--- config.mk ---
export PLATFORM = asap7
export DESIGN_NAME = program_loader
export DESIGN_NICKNAME = d
export VERILOG_FILES = /design/src/rtl/mc_pkg.sv /design/src/rtl/byte_packer.sv /design/src/rtl/program_loader.sv
export SDC_FILE = /design/constraint.sdc
export NUM_CORES = 1
export LEC_CHECK = 0
export ABC_AREA = 1
export BUFFER_PORTS_ARGS = -buffer_cell BUFx4_ASAP7_75t_R
export CORE_MARGIN = 1
export CORE_UTILIZATION = 30
export CORNER = TC
export CTS_CLUSTER_DIAMETER = 15
export DETAILED_ROUTE_END_ITERATION = 8
export GPL_ROUTABILITY_DRIVEN = 0
export PLACE_DENSITY = 0.46
export SLEW_MARGIN = 15
export SYNTH_ARGS = -nofsm -noshare
export SYNTH_HDL_FRONTEND = slang
export SYNTH_SLANG_ARGS = --single-unit
export TNS_END_PERCENT = 1
--- constraint.sdc ---
# times in ps, capacitances in fF
create_clock -name clk -period 620 [get_ports clk]
set_clock_uncertainty 5 [all_clocks]
set_input_delay 124 -clock clk [delete_from_list [all_inputs] [get_ports clk]]
set_output_delay 124 -clock clk [all_outputs]
set_load 1 [all_outputs]
--- src/rtl/mc_pkg.sv ---
// Shared constants and FSM encoding for the multi-core processor and its program loader.
package mc_pkg;

  localparam int CORE_COUNT          = 3;
  localparam int REG_WIDTH           = 12;
  localparam int INS_WIDTH           = 8;
  localparam int INS_MEM_DEPTH       = 256;
  localparam int DATA_MEM_DEPTH      = 4096;
  localparam int DATA_MEM_WIDTH      = REG_WIDTH * CORE_COUNT;
  localparam int INS_MEM_ADDR_WIDTH  = $clog2(INS_MEM_DEPTH);
  localparam int DATA_MEM_ADDR_WIDTH = $clog2(DATA_MEM_DEPTH);

  // Bytes per data word on the wire; the surplus top bits of the first byte are dropped.
  localparam int BPW = (DATA_MEM_WIDTH + 7) / 8;

  // Header fields are 16-bit big-endian counts.
  localparam int HDR_FIELD_BYTES = 2;
  localparam int HDR_FIELD_WIDTH = 16;

  typedef enum logic [2:0] {
    ST_HDR,
    ST_LD_INS,
    ST_LD_DAT,
    ST_START,
    ST_RUN,
    ST_ERR
  } loader_state_e;

endpackage

--- src/rtl/byte_packer.sv ---
// Assembles NBYTES big-endian bytes into one word, keeping only the low OUT_WIDTH bits.
// word_valid_o / word_o are combinational and valid in the cycle of the completing byte.
module byte_packer #(
  parameter int NBYTES    = 5,
  parameter int OUT_WIDTH = 36
) (
  input  logic                 clk,
  input  logic                 rstN,
  input  logic                 clr_i,
  input  logic                 byte_valid_i,
  input  logic [7:0]           byte_i,
  output logic                 word_valid_o,
  output logic [OUT_WIDTH-1:0] word_o
);

  localparam int CNT_W = (NBYTES > 1) ? $clog2(NBYTES) : 1;
  localparam logic [CNT_W-1:0] LAST_IDX = CNT_W'(NBYTES - 1);

  // Only OUT_WIDTH-8 bits of history are needed: anything older falls off the top,
  // which is exactly the truncation of the over-wide wire word.
  logic [OUT_WIDTH-9:0] shift_q, shift_d;
  logic [CNT_W-1:0]     cnt_q, cnt_d;

  assign word_o       = {shift_q, byte_i};
  assign word_valid_o = byte_valid_i && (cnt_q == LAST_IDX);

  // Next-state: shift in each byte, restart the byte count after a full word or on clear.
  always_comb begin
    // NOTE: every variable gets its default first so no path leaves it unassigned (no latch).
    shift_d = shift_q;
    cnt_d   = cnt_q;
    if (clr_i) begin
      shift_d = '0;
      cnt_d   = '0;
    end else if (byte_valid_i) begin
      shift_d = word_o[OUT_WIDTH-9:0];
      cnt_d   = word_valid_o ? '0 : cnt_q + CNT_W'(1);
    end
  end

  // State registers.
  always_ff @(posedge clk or negedge rstN) begin
    if (!rstN) begin
      // NOTE: sequential state uses non-blocking assignments so all flops update together.
      shift_q <= '0;
      cnt_q   <= '0;
    end else begin
      shift_q <= shift_d;
      cnt_q   <= cnt_d;
    end
  end

endmodule

--- src/rtl/program_loader.sv ---
// Loads instruction and data memory from a framed byte stream, then starts the
// processor and waits for it to finish. Owns the memory write ports while memSel=1.
module program_loader
  import mc_pkg::*;
#(
  parameter int CORE_COUNT     = mc_pkg::CORE_COUNT,
  parameter int REG_WIDTH      = mc_pkg::REG_WIDTH,
  parameter int INS_WIDTH      = mc_pkg::INS_WIDTH,
  parameter int INS_MEM_DEPTH  = mc_pkg::INS_MEM_DEPTH,
  parameter int DATA_MEM_DEPTH = mc_pkg::DATA_MEM_DEPTH,
  localparam int DMW = REG_WIDTH * CORE_COUNT,
  localparam int IAW = $clog2(INS_MEM_DEPTH),
  localparam int DAW = $clog2(DATA_MEM_DEPTH)
) (
  input  logic                 clk,
  input  logic                 rstN,
  input  logic [7:0]           rxData,
  input  logic                 rxValid,
  input  logic                 procDone,
  output logic                 insWrEn,
  output logic [IAW-1:0]       insWrAddr,
  output logic [INS_WIDTH-1:0] insWrData,
  output logic                 dataWrEn,
  output logic [DAW-1:0]       dataWrAddr,
  output logic [DMW-1:0]       dataWrData,
  output logic                 memSel,
  output logic                 procStartN,
  output logic                 busy,
  output logic                 finished,
  output logic                 error
);

  localparam int BYTES_PER_WORD = (DMW + 7) / 8;

  loader_state_e state_q, state_d;

  logic [HDR_FIELD_WIDTH-1:0] ni_q, ni_d;
  logic [HDR_FIELD_WIDTH-1:0] nd_q, nd_d;
  logic                       hdr_idx_q, hdr_idx_d;
  logic [IAW:0]               ins_cnt_q, ins_cnt_d;
  logic [DAW:0]               dat_cnt_q, dat_cnt_d;

  logic                 ins_we_q, ins_we_d;
  logic [IAW-1:0]       ins_addr_q, ins_addr_d;
  logic [INS_WIDTH-1:0] ins_data_q, ins_data_d;
  logic                 dat_we_q, dat_we_d;
  logic [DAW-1:0]       dat_addr_q, dat_addr_d;
  logic [DMW-1:0]       dat_data_q, dat_data_d;
  logic                 mem_sel_q, mem_sel_d;
  logic                 start_n_q, start_n_d;
  logic                 busy_q, busy_d;
  logic                 finished_q, finished_d;
  logic                 error_q, error_d;

  logic                       hdr_word_valid;
  logic [HDR_FIELD_WIDTH-1:0] hdr_word;
  logic                       dat_word_valid;
  logic [DMW-1:0]             dat_word;

  // Packers are held clear outside their own state, so each state entry starts from byte 0.
  byte_packer #(.NBYTES(HDR_FIELD_BYTES), .OUT_WIDTH(HDR_FIELD_WIDTH)) u_hdr_packer (
    .clk          (clk),
    .rstN         (rstN),
    .clr_i        (state_q != ST_HDR),
    .byte_valid_i (rxValid && (state_q == ST_HDR)),
    .byte_i       (rxData),
    .word_valid_o (hdr_word_valid),
    .word_o       (hdr_word)
  );

  byte_packer #(.NBYTES(BYTES_PER_WORD), .OUT_WIDTH(DMW)) u_dat_packer (
    .clk          (clk),
    .rstN         (rstN),
    .clr_i        (state_q != ST_LD_DAT),
    .byte_valid_i (rxValid && (state_q == ST_LD_DAT)),
    .byte_i       (rxData),
    .word_valid_o (dat_word_valid),
    .word_o       (dat_word)
  );

  // Frame FSM: next state and registered outputs.
  always_comb begin
    state_d    = state_q;
    ni_d       = ni_q;
    nd_d       = nd_q;
    hdr_idx_d  = (state_q == ST_HDR) ? hdr_idx_q : 1'b0;
    ins_cnt_d  = ins_cnt_q;
    dat_cnt_d  = dat_cnt_q;
    ins_we_d   = 1'b0;
    ins_addr_d = ins_addr_q;
    ins_data_d = ins_data_q;
    dat_we_d   = 1'b0;
    dat_addr_d = dat_addr_q;
    dat_data_d = dat_data_q;
    mem_sel_d  = mem_sel_q;
    start_n_d  = 1'b1;
    busy_d     = busy_q;
    finished_d = 1'b0;
    error_d    = error_q;

    unique case (state_q)
      ST_HDR: begin
        if (rxValid) busy_d = 1'b1;
        if (hdr_word_valid) begin
          if (!hdr_idx_q) begin
            ni_d      = hdr_word;
            hdr_idx_d = 1'b1;
          end else begin
            nd_d      = hdr_word;
            hdr_idx_d = 1'b0;
            ins_cnt_d = '0;
            dat_cnt_d = '0;
            if (ni_q > HDR_FIELD_WIDTH'(INS_MEM_DEPTH) ||
                hdr_word > HDR_FIELD_WIDTH'(DATA_MEM_DEPTH)) begin
              state_d = ST_ERR;
              error_d = 1'b1;
              busy_d  = 1'b0;
            end else if (ni_q != '0) begin
              state_d = ST_LD_INS;
            end else if (hdr_word != '0) begin
              state_d = ST_LD_DAT;
            end else begin
              state_d = ST_START;
            end
          end
        end
      end

      ST_LD_INS: begin
        if (rxValid) begin
          ins_we_d   = 1'b1;
          ins_addr_d = ins_cnt_q[IAW-1:0];
          ins_data_d = rxData[INS_WIDTH-1:0];
          ins_cnt_d  = ins_cnt_q + (IAW+1)'(1);
          // The count is bounded by the header check, so the address never wraps.
          if (HDR_FIELD_WIDTH'(ins_cnt_q) + HDR_FIELD_WIDTH'(1) == ni_q)
            state_d = (nd_q != '0) ? ST_LD_DAT : ST_START;
        end
      end

      ST_LD_DAT: begin
        if (dat_word_valid) begin
          dat_we_d   = 1'b1;
          dat_addr_d = dat_cnt_q[DAW-1:0];
          dat_data_d = dat_word;
          dat_cnt_d  = dat_cnt_q + (DAW+1)'(1);
          if (HDR_FIELD_WIDTH'(dat_cnt_q) + HDR_FIELD_WIDTH'(1) == nd_q)
            state_d = ST_START;
        end
      end

      // The last load write lands during START, so the hand-over happens one cycle later.
      ST_START: begin
        mem_sel_d = 1'b0;
        start_n_d = 1'b0;
        state_d   = ST_RUN;
      end

      ST_RUN: begin
        if (procDone) begin
          finished_d = 1'b1;
          mem_sel_d  = 1'b1;
          busy_d     = 1'b0;
          state_d    = ST_HDR;
        end
      end

      ST_ERR: begin
        error_d   = 1'b1;
        mem_sel_d = 1'b1;
        busy_d    = 1'b0;
      end

      default: state_d = ST_HDR;
    endcase
  end

  // State and output registers.
  always_ff @(posedge clk or negedge rstN) begin
    if (!rstN) begin
      state_q    <= ST_HDR;
      ni_q       <= '0;
      nd_q       <= '0;
      hdr_idx_q  <= 1'b0;
      ins_cnt_q  <= '0;
      dat_cnt_q  <= '0;
      ins_we_q   <= 1'b0;
      ins_addr_q <= '0;
      ins_data_q <= '0;
      dat_we_q   <= 1'b0;
      dat_addr_q <= '0;
      dat_data_q <= '0;
      mem_sel_q  <= 1'b1;
      start_n_q  <= 1'b1;
      busy_q     <= 1'b0;
      finished_q <= 1'b0;
      error_q    <= 1'b0;
    end else begin
      state_q    <= state_d;
      ni_q       <= ni_d;
      nd_q       <= nd_d;
      hdr_idx_q  <= hdr_idx_d;
      ins_cnt_q  <= ins_cnt_d;
      dat_cnt_q  <= dat_cnt_d;
      ins_we_q   <= ins_we_d;
      ins_addr_q <= ins_addr_d;
      ins_data_q <= ins_data_d;
      dat_we_q   <= dat_we_d;
      dat_addr_q <= dat_addr_d;
      dat_data_q <= dat_data_d;
      mem_sel_q  <= mem_sel_d;
      start_n_q  <= start_n_d;
      busy_q     <= busy_d;
      finished_q <= finished_d;
      error_q    <= error_d;
    end
  end

  assign insWrEn    = ins_we_q;
  assign insWrAddr  = ins_addr_q;
  assign insWrData  = ins_data_q;
  assign dataWrEn   = dat_we_q;
  assign dataWrAddr = dat_addr_q;
  assign dataWrData = dat_data_q;
  assign memSel     = mem_sel_q;
  assign procStartN = start_n_q;
  assign busy       = busy_q;
  assign finished   = finished_q;
  assign error      = error_q;

endmodule
==> results of run 1 <==
-- cell type report --
class	count	area, um2	area share
inverters	176	7.81	0.0523
flip-flops and latches	169	64.1	0.429
multi-input cells	523	51.6	0.345
tie cells	169	7.39	0.0495
clock buffers	23	4.24	0.0284
well taps	150	4.37	0.0293
repair buffers	88	9.08	0.0608
clock inverters	8	0.758	0.00508
-- Yosys cell counts --
cell type / number / area, um2
AND3x4: 1 / 0.204
NAND2x1: 46 / 4.02
TIEHIx1: 1 / 0.0437
OR3x1: 7 / 0.612
BUFx2: 40 / 2.92
OA21x2: 16 / 1.63
AO22x1: 1 / 0.131
OAI22x1: 2 / 0.292
AND3x1: 121 / 10.6
OAI21x1: 31 / 3.62
AO21x1: 139 / 12.2
OA211x2: 1 / 0.117
INVx3: 1 / 0.0729
NOR3x1: 6 / 0.962
INVx1: 169 / 7.39
NAND2x2: 8 / 1.17
AOI21x1: 19 / 2.22
BUFx4f: 1 / 0.117
AND4x1: 12 / 1.22
BUFx3: 3 / 0.262
OR4x1: 2 / 0.204
XOR2x2: 18 / 2.89
OR2x2: 1 / 0.0875
BUFx6f: 1 / 0.146
NAND3x1: 8 / 1.28
XOR2x1: 2 / 0.350
NOR2x1: 55 / 4.81
AND2x2: 14 / 1.22
NOR2x2: 6 / 0.875
DFFASRHQNx1: 169 / 64.1
AO32x1: 4 / 0.467
INVx2: 6 / 0.350
AND2x4: 3 / 0.437
-- stage by stage --
step	hold WS [ps]	std cells	worst slack, ps	utilization
2_1_floorplan	48.5	1082	281	-
3_3_place_gp	53.3	1275	137	0.347
3_5_place_dp	53.9	1275	124	0.347
4_1_cts	45.6	1306	209	0.359
5_1_grt	40.6	1306	179	0.359
6_report	38.1	1306	202	0.359
-- worst max-delay path by stage --
stage,from,end,slack (ps),cells after the start
2_1_floorplan,rxValid,dat_cnt_q[9],281,8
3_3_place_gp,rxValid,dataWrData[23],137,7
3_5_place_dp,rxValid,dataWrData[15],124,7
4_1_cts,state_q[0],ins_cnt_q[8],209,9
5_1_grt,state_q[1],dataWrData[17],179,7
6_report,state_q[1],dataWrData[16],202,7
-- registers in the layout, summed over array words and instances, names as in the netlist, 3 cells and up --
name and cells:
dat_cnt_q 13, dataWrAddr 12, dataWrData 36, insWrAddr 8, insWrData 8, ins_cnt_q 9
nd_q 16, ni_q 16, state_q 3, u_dat_packer.cnt_q 3, u_dat_packer.shift_q 28, u_hdr_packer.shift_q 8
-- metal layers --
metal	routed length [um]	global-route usage
M2	1210	0.166
M7	0	0
M4	174	0.0201
M6	0	0
M3	1340	0.130
M5	51	0.0132
-- where the power goes --
group	internal, uW	total, uW	switching [uW]
Sequential	285	326	41.1
Combinational	129	318	189
Clock	146	273	128
Total	559	917	358
-- cell families after synthesis --
| group | Yosys count |
|---|---|
| compound gates | 213 |
| flops | 169 |
| other cells | 1 |
| simple gates | 290 |
| buf+inv | 221 |
| xor+xnor | 20 |
-- worst max-delay path, cell delays in order, from the launching register on --
cell and delay, ps:
DFFASRHQNx1 79, INVx1 33, AND3x1 30, BUFx6f 30
AND2x2 59, INVx1 12, BUFx3 50, AO21x1 36
==> flow_summary.toml, run 1 <==
[outcome]
status = "finished, final reports clean"

[sta]
setup_viol = 0
tightest_slew_ps = 221
max-slew-margin-rel = 0.308
hold_violations = 0
rsz0062_at_grt = "false"
tns_ps = 0
max_freq_mhz = 2390
slew_viol_final = 0
period_needed_ps = 418
fin_crit_sh = 0.674

[floorplan]
fp-row-count = 75
die_y_um = 22.6
io_pins = 83
start_util = 0.305
die_area_um2 = 509
core_um2 = 416
die-width_um = 22.6

[layout]
antenna_cells = 0
fillerInstances = 2080
area_growth_pct = 17.6
drive_gt1_frac = 0.168
layout.nets = 1156
final_cell_mix = "INVx1 (169), DFFASRHQNx1 (169), TIEHIx1 (169)"
fin_area_um2 = 149

[place]
io_buffer_count = 82
dpl.hpwl_um = 1900
place_area_um2 = 144

[logic_synthesis]
synthAdderAreaFrac = 0
avgSynthCellArea_um2 = 0.139
synth_compound_area_frac = 0.163
synth-simple-area-share = 0.218
ys_types = 33
ys_warn_count = 1
synth_comb_area_leader = "simple AND/OR/NAND/NOR gates"
ys_seq_elements = 169
synth-seq-area-share = 0.505
synth_xor_area_frac = 0.0255
syn_inst = 914
synthesis.area_um2 = 127

[cts]
cts_hold_buf = 0
numCtsBuffers = 17
cts_setup_buffers = 0
path_clk_slew_ps = 17
cts_sinks = 169
clk_latency_ps = 88
cts.htree.levels = 4
ctsResizeCount = 0
root_buffer = "BUFx4"
cts_tree = "done"
cts_buffer_depth = 2

[detailed_routing]
wl_per_cell_um = 2.12
post_drt_via_cell_ratio = 6.51
ant_nets = 0
wl_um = 2770
vias = 8503
drtIter0Drc = 177
drc_errors = 0
first_pass_iters = 4

[setup_path]
ff2ff_setup_slack_ps = 202
crit_required_ps = 681
path_class = "register to register"
r2r_cells = 7
critPathLaunchType = "register"
rr_endpoint = "dataWrData[16]"
path_max_fanout = 85
worstPathArrival_ps = 479
end_kind = "register"
r2r_start = "state_q[1]"

[power]
ir_drop_mv = 2.34
finalPower_uw = 917
p_leak_uw = 0.112
power_density_nw_per_um2 = 6140

[global_routing]
first_global_vias = 7786
grt_util_all_layers = 0.0672
grt_overflow_total = 0
grt_pass1_wl_um = 4310
grt_start_max_net_pins = 115

[min_path]
hold_class = "primary input to asynchronous set/reset pin"

[job]
drv_cap = 0
(Power assumes the default switching activity.)
==> run 2: changes to the inputs <==
--- a/config.mk
+++ b/config.mk
@@ -13,7 +13,7 @@
 export CTS_CLUSTER_DIAMETER = 15
 export DETAILED_ROUTE_END_ITERATION = 8
 export GPL_ROUTABILITY_DRIVEN = 0
-export PLACE_DENSITY = 0.46
+export PLACE_DENSITY = 0.47
 export SLEW_MARGIN = 15
 export SYNTH_ARGS = -nofsm -noshare
 export SYNTH_HDL_FRONTEND = slang
==> constraint.sdc (replaced) <==
# times in ps, capacitances in fF
create_clock -name clk -period 380 [get_ports clk]
set_clock_uncertainty 5 [all_clocks]
set_input_delay 76 -clock clk [delete_from_list [all_inputs] [get_ports clk]]
set_output_delay 76 -clock clk [all_outputs]
set_load 1 [all_outputs]
==> run 2 against run 1 <==
Sequential power up 62%. Power up 67%. Setup slack worse by 170 ps. Critical endpoint is now ins_cnt_q[8].
==> flow_summary.toml, run 2 (same netlist as run 1, synthesis figures left out) <==
[outcome]
status = "finished, final reports clean"

[detailed_routing]
drtIter0Drc = 219
first_pass_iters = 3
post_drt_via_cell_ratio = 6.56
ant_nets = 0
vias = 8674
wl_um = 2830
drc_errors = 0
wl_per_cell_um = 2.14

[layout]
drive_gt1_frac = 0.179
largest_reg_flops = 36
antenna_cells = 0
final_cell_mix = "INVx1 (169), DFFASRHQNx1 (169), TIEHIx1 (169)"
layout.nets = 1171
fin_area_um2 = 151
area_growth_pct = 19.2
final_cells = 1322

[cts]
clk_latency_ps = 91
cts.htree.levels = 4
cts_hold_buf = 1
numCtsBuffers = 17
ctsResizeCount = 0
path_clk_slew_ps = 17
cts_buffer_depth = 2
cts_setup_buffers = 0
cts_sinks = 169
cts_tree = "done"
root_buffer = "BUFx4"

[global_routing]
grt_pass1_wl_um = 4380
grt_util_all_layers = 0.0685
grt_start_max_net_pins = 60
grt_overflow_total = 0
first_global_vias = 7909

[setup_path]
path_class = "register to register"
r2r_start = "state_q[0]"
critPathLaunchType = "register"
path_max_fanout = 16
ff2ff_setup_slack_ps = 27
end_kind = "register"
rr_endpoint = "ins_cnt_q[8]"
r2r_cells = 8
worstPathArrival_ps = 418
critPathLaunch = "state_q[0]"
crit_required_ps = 445

[sta]
tightest_slew_ps = 148
hold_violations = 0
setup_viol = 0
max-slew-margin-rel = 0.537
rsz0062_at_grt = "false"
max_freq_mhz = 2830
tns_ps = 0
period_needed_ps = 353
slew_viol_final = 0
whs_ps = 7.27
fin_crit_sh = 0.928

[power]
power_frac_comb = 0.354
pwr-share-seq = 0.345
finalPower_uw = 1530
p_int_uw = 933
power_density_nw_per_um2 = 10100
p_leak_uw = 0.115
ir_drop_mv = 2.97
swShare = 0.390
p_sw_uw = 597
p_clk_frac = 0.302

[place]
io_buffer_count = 82
place_area_um2 = 146
place_inst = 1289
dpl.hpwl_um = 1990

[floorplan]
start_util = 0.305
die_area_um2 = 509
core_um2 = 416
die-width_um = 22.6
die_y_um = 22.6
fp-row-count = 75
io_pins = 83

[min_path]
hold_class = "primary input to asynchronous set/reset pin"

[job]
drv_cap = 0
[run 2: changes by cell type in the layout (fill, tap and decap cells not counted), sizes merged]
cell / previous run / this run
BUF: 111 / 125
CKINVDC: 0 / 1
INV: 184 / 185
[run 2: metrics by stage]
step | setup slack [ps] | utilization
5_1_grt | 15.8 | 0.364
3_5_place_dp | 29.6 | 0.351
3_3_place_gp | 33.2 | 0.351
6_report | 27.2 | 0.364
2_1_floorplan | 52.5 | -
4_1_cts | 27.7 | 0.364
[run 2: area by class of cell]
cell class | count | area [um2]
well taps | 150 | 4.37
multi-input cells | 523 | 51.6
clock inverters | 10 | 1.21
tie cells | 169 | 7.39
clock buffers | 22 | 4.23
repair buffers | 103 | 10.6
inverters | 176 | 7.81
fillers | 2143 | 264
flip-flops and latches | 169 | 64.1
[run 2: worst max-delay path, stage by stage, from the launching register on]
cell         delay (ps)
DFFASRHQNx1          91
INVx1                30
AND3x1               52
AND2x4               35
INVx3                21
AND2x4               35
INVx2                19
OA211x2              30
AO21x1               16
[run 2: power groups by stage]
stage	logic [uW]	clock network [uW]	registers, uW
2_1_floorplan	441	0	528
4_1_cts	545	470	528
5_1_grt	573	485	532
6_report	541	461	527
3_3_place_gp	542	0	537
3_5_place_dp	543	0	537
[run 2: how the worst max path moves through the flow]
stage / end / slack (ps) / cells after the start
3_5_place_dp: ins_cnt_q[8] / 30 / 8
5_1_grt: ins_cnt_q[2] / 16 / 8
4_1_cts: ins_cnt_q[8] / 28 / 8
6_report: ins_cnt_q[8] / 27 / 8
2_1_floorplan: state_q[1] / 53 / 10
3_3_place_gp: ins_cnt_q[8] / 33 / 8
[run 2: metal layers]
layer | global-route usage | wire length, um
M3 | 0.132 | 1340
M4 | 0.0189 | 169
M7 | 0 | 0
M5 | 0.0126 | 45
M2 | 0.172 | 1270
M6 | 0 | 0
==> run 3: changes to the inputs <==
==> constraint.sdc (replaced) <==
# times in ps, capacitances in fF
create_clock -name clk -period 317 [get_ports clk]
set_clock_uncertainty 5 [all_clocks]
set_input_delay 63.4 -clock clk [delete_from_list [all_inputs] [get_ports clk]]
set_output_delay 63.4 -clock clk [all_outputs]
set_load 1 [all_outputs]
==> run 3 against run 2 <==
Final area rose by 3.0%. First-iteration DRC count is 21% lower. Sequential power grew 19%. Non-clock buffer count increased by 52. Setup slack worse by 26 ps. Worst hold slack got worse by 2.1 ps. Cell count up 3.9%. Routed wire length rose by 2.7%. Global-route usage increased by 0.16 points. Clock power up 13%. Power increased by 20%. Utilization grew 1.1 points. Largest cell class unchanged.
==> flow_summary.toml, run 3 (same netlist as run 1, synthesis figures left out) <==
[outcome]
status = "finished, final reports clean"

[setup_path]
cp_slowest_cell = "DFFASRHQNx1"
critPathBufInv = 1
r2r_start = "dat_cnt_q[4]"
crit_required_ps = 377
worstPathArrival_ps = 376
cp_slowest_stage_delay_ps = 73
cpLargestDelayFamily = "simple AND/OR/NAND/NOR gates"
path_class = "register to register"
path_max_fanout = 5
crit_chain = "NOR2x1, NAND2x1, NOR2x2, NAND2x2, AOI21x1, INVx2, OAI21x1, NOR2x1, NAND2x1, OAI21x1, NAND2x2, AOI21x1"
end_kind = "register"
critPathLaunchType = "register"
critPathLaunch = "dat_cnt_q[4]"

[layout]
area_growth_pct = 22.8
final_cells = 1374
fillerInstances = 2167
layout.nets = 1223
drive_gt1_frac = 0.220
final_cell_mix = "DFFASRHQNx1 (169), TIEHIx1 (169), INVx1 (167)"
largest_reg_flops = 36
antenna_cells = 0
fin_area_um2 = 156

[place]
io_buffer_count = 82
place_area_um2 = 150
place_inst = 1334
dpl.hpwl_um = 2090
pre_cts_slack_ps = -7.39

[cts]
cts_buffer_depth = 2
clk_latency_ps = 88
cts_sinks = 169
numCtsBuffers = 17
path_clk_slew_ps = 17
cts_tree = "done"
cts.htree.levels = 4
root_buffer = "BUFx4"

[global_routing]
grt_start_max_net_pins = 83
grt_util_all_layers = 0.0701
first_global_vias = 7931
grt_pass1_wl_um = 4440
grt_overflow_total = 0

[detailed_routing]
drtIter0Drc = 173
ant_nets = 0
post_drt_via_cell_ratio = 6.42
first_pass_iters = 4
vias = 8816
wl_um = 2900
wl_per_cell_um = 2.11
drc_errors = 0

[sta]
hold_violations = 0
fin_ws_ps = 1.19
slew_viol_final = 0
max_freq_mhz = 3170
setup_viol = 0
max-slew-margin-rel = 0.129
tightest_slew_ps = 279
rsz0062_at_grt = "true"
fin_crit_sh = 0.996
period_needed_ps = 316

[floorplan]
io_pins = 83
start_util = 0.305
die-width_um = 22.6
core_um2 = 416
die_area_um2 = 509
die_y_um = 22.6
fp-row-count = 75

[job]
drv_cap = 0

[power]
pwr-share-seq = 0.341
p_clk_frac = 0.284
power_density_nw_per_um2 = 11800
ir_drop_mv = 4.09
p_int_uw = 1130
p_sw_uw = 711
swShare = 0.386
power_frac_comb = 0.375
p_leak_uw = 0.124

[min_path]
hold_class = "primary input to asynchronous set/reset pin"
## run 3: power groups by stage
| stage | Sequential, uW | Combinational [uW] | Clock, uW |
|---|---|---|---|
| floorplan | 633 | 529 | 0 |
| global placement | 641 | 689 | 0 |
| detailed placement | 639 | 692 | 0 |
| CTS | 629 | 694 | 533 |
| global route | 634 | 729 | 552 |
| finish | 629 | 691 | 523 |
## run 3: area by class of cell
class	instances	area [um2]	share of cell area
multi-input cells	523	51.9	0.333
flip-flops and latches	169	64.1	0.411
clock inverters	9	0.802	0.00515
tie cells	169	7.39	0.0474
well taps	150	4.37	0.0281
repair buffers	155	15.4	0.0985
clock buffers	23	4.11	0.0264
inverters	176	7.86	0.0504
## run 3: routing by layer
layer / routed length, um / vias to the layer above / GRT usage
M1: - / 3349 / -
M2: 1300 / 5084 / 0.174
M3: 1380 / 316 / 0.135
M4: 155 / 67 / 0.0163
M5: 66 / 0 / 0.0184
M6: 0 / 0 / 0
M7: 0 / - / 0
## run 3: worst paths after layout
path	to	slack, ps	cells past startpoint
max	state_q[0]	1	12
min	u_dat_packer.cnt_q[1]	5	3
max reg2reg	state_q[0]	1	12
min reg2reg	error	50	1
max in group asynchronous	dat_cnt_q[0]	199	3
min in group clk	finished	15	3
## run 3: worst min-delay path: stages
cell and delay, ps:
BUFx2 13, BUFx5 22, BUFx6f 29
## run 3: stage by stage
step	util	total power, uW	hold slack (ps)	setup TNS (ps)
floorplan	-	1160	31.7	-3.20
finish	0.375	1840	5.21	0
detailed placement	0.361	1330	50.5	-15.1
CTS	0.375	1860	9.54	0
global placement	0.361	1330	50.5	-4.32
global route	0.375	1920	2.83	-39.9
## run 3: repair_timing
| item | 4_1_cts | 5_1_grt |
|---|---|---|
| resized for setup | 4 | 7 |
| gates cloned | 0 | 0 |
| pin swaps | 4 | 1 |
| setup endpoints to repair | 3 | 37 |
| endpoints found under the hold margin | 22 | 0 |
| hold buffers | 3 | 0 |
| setup buffers | 5 | 0 |
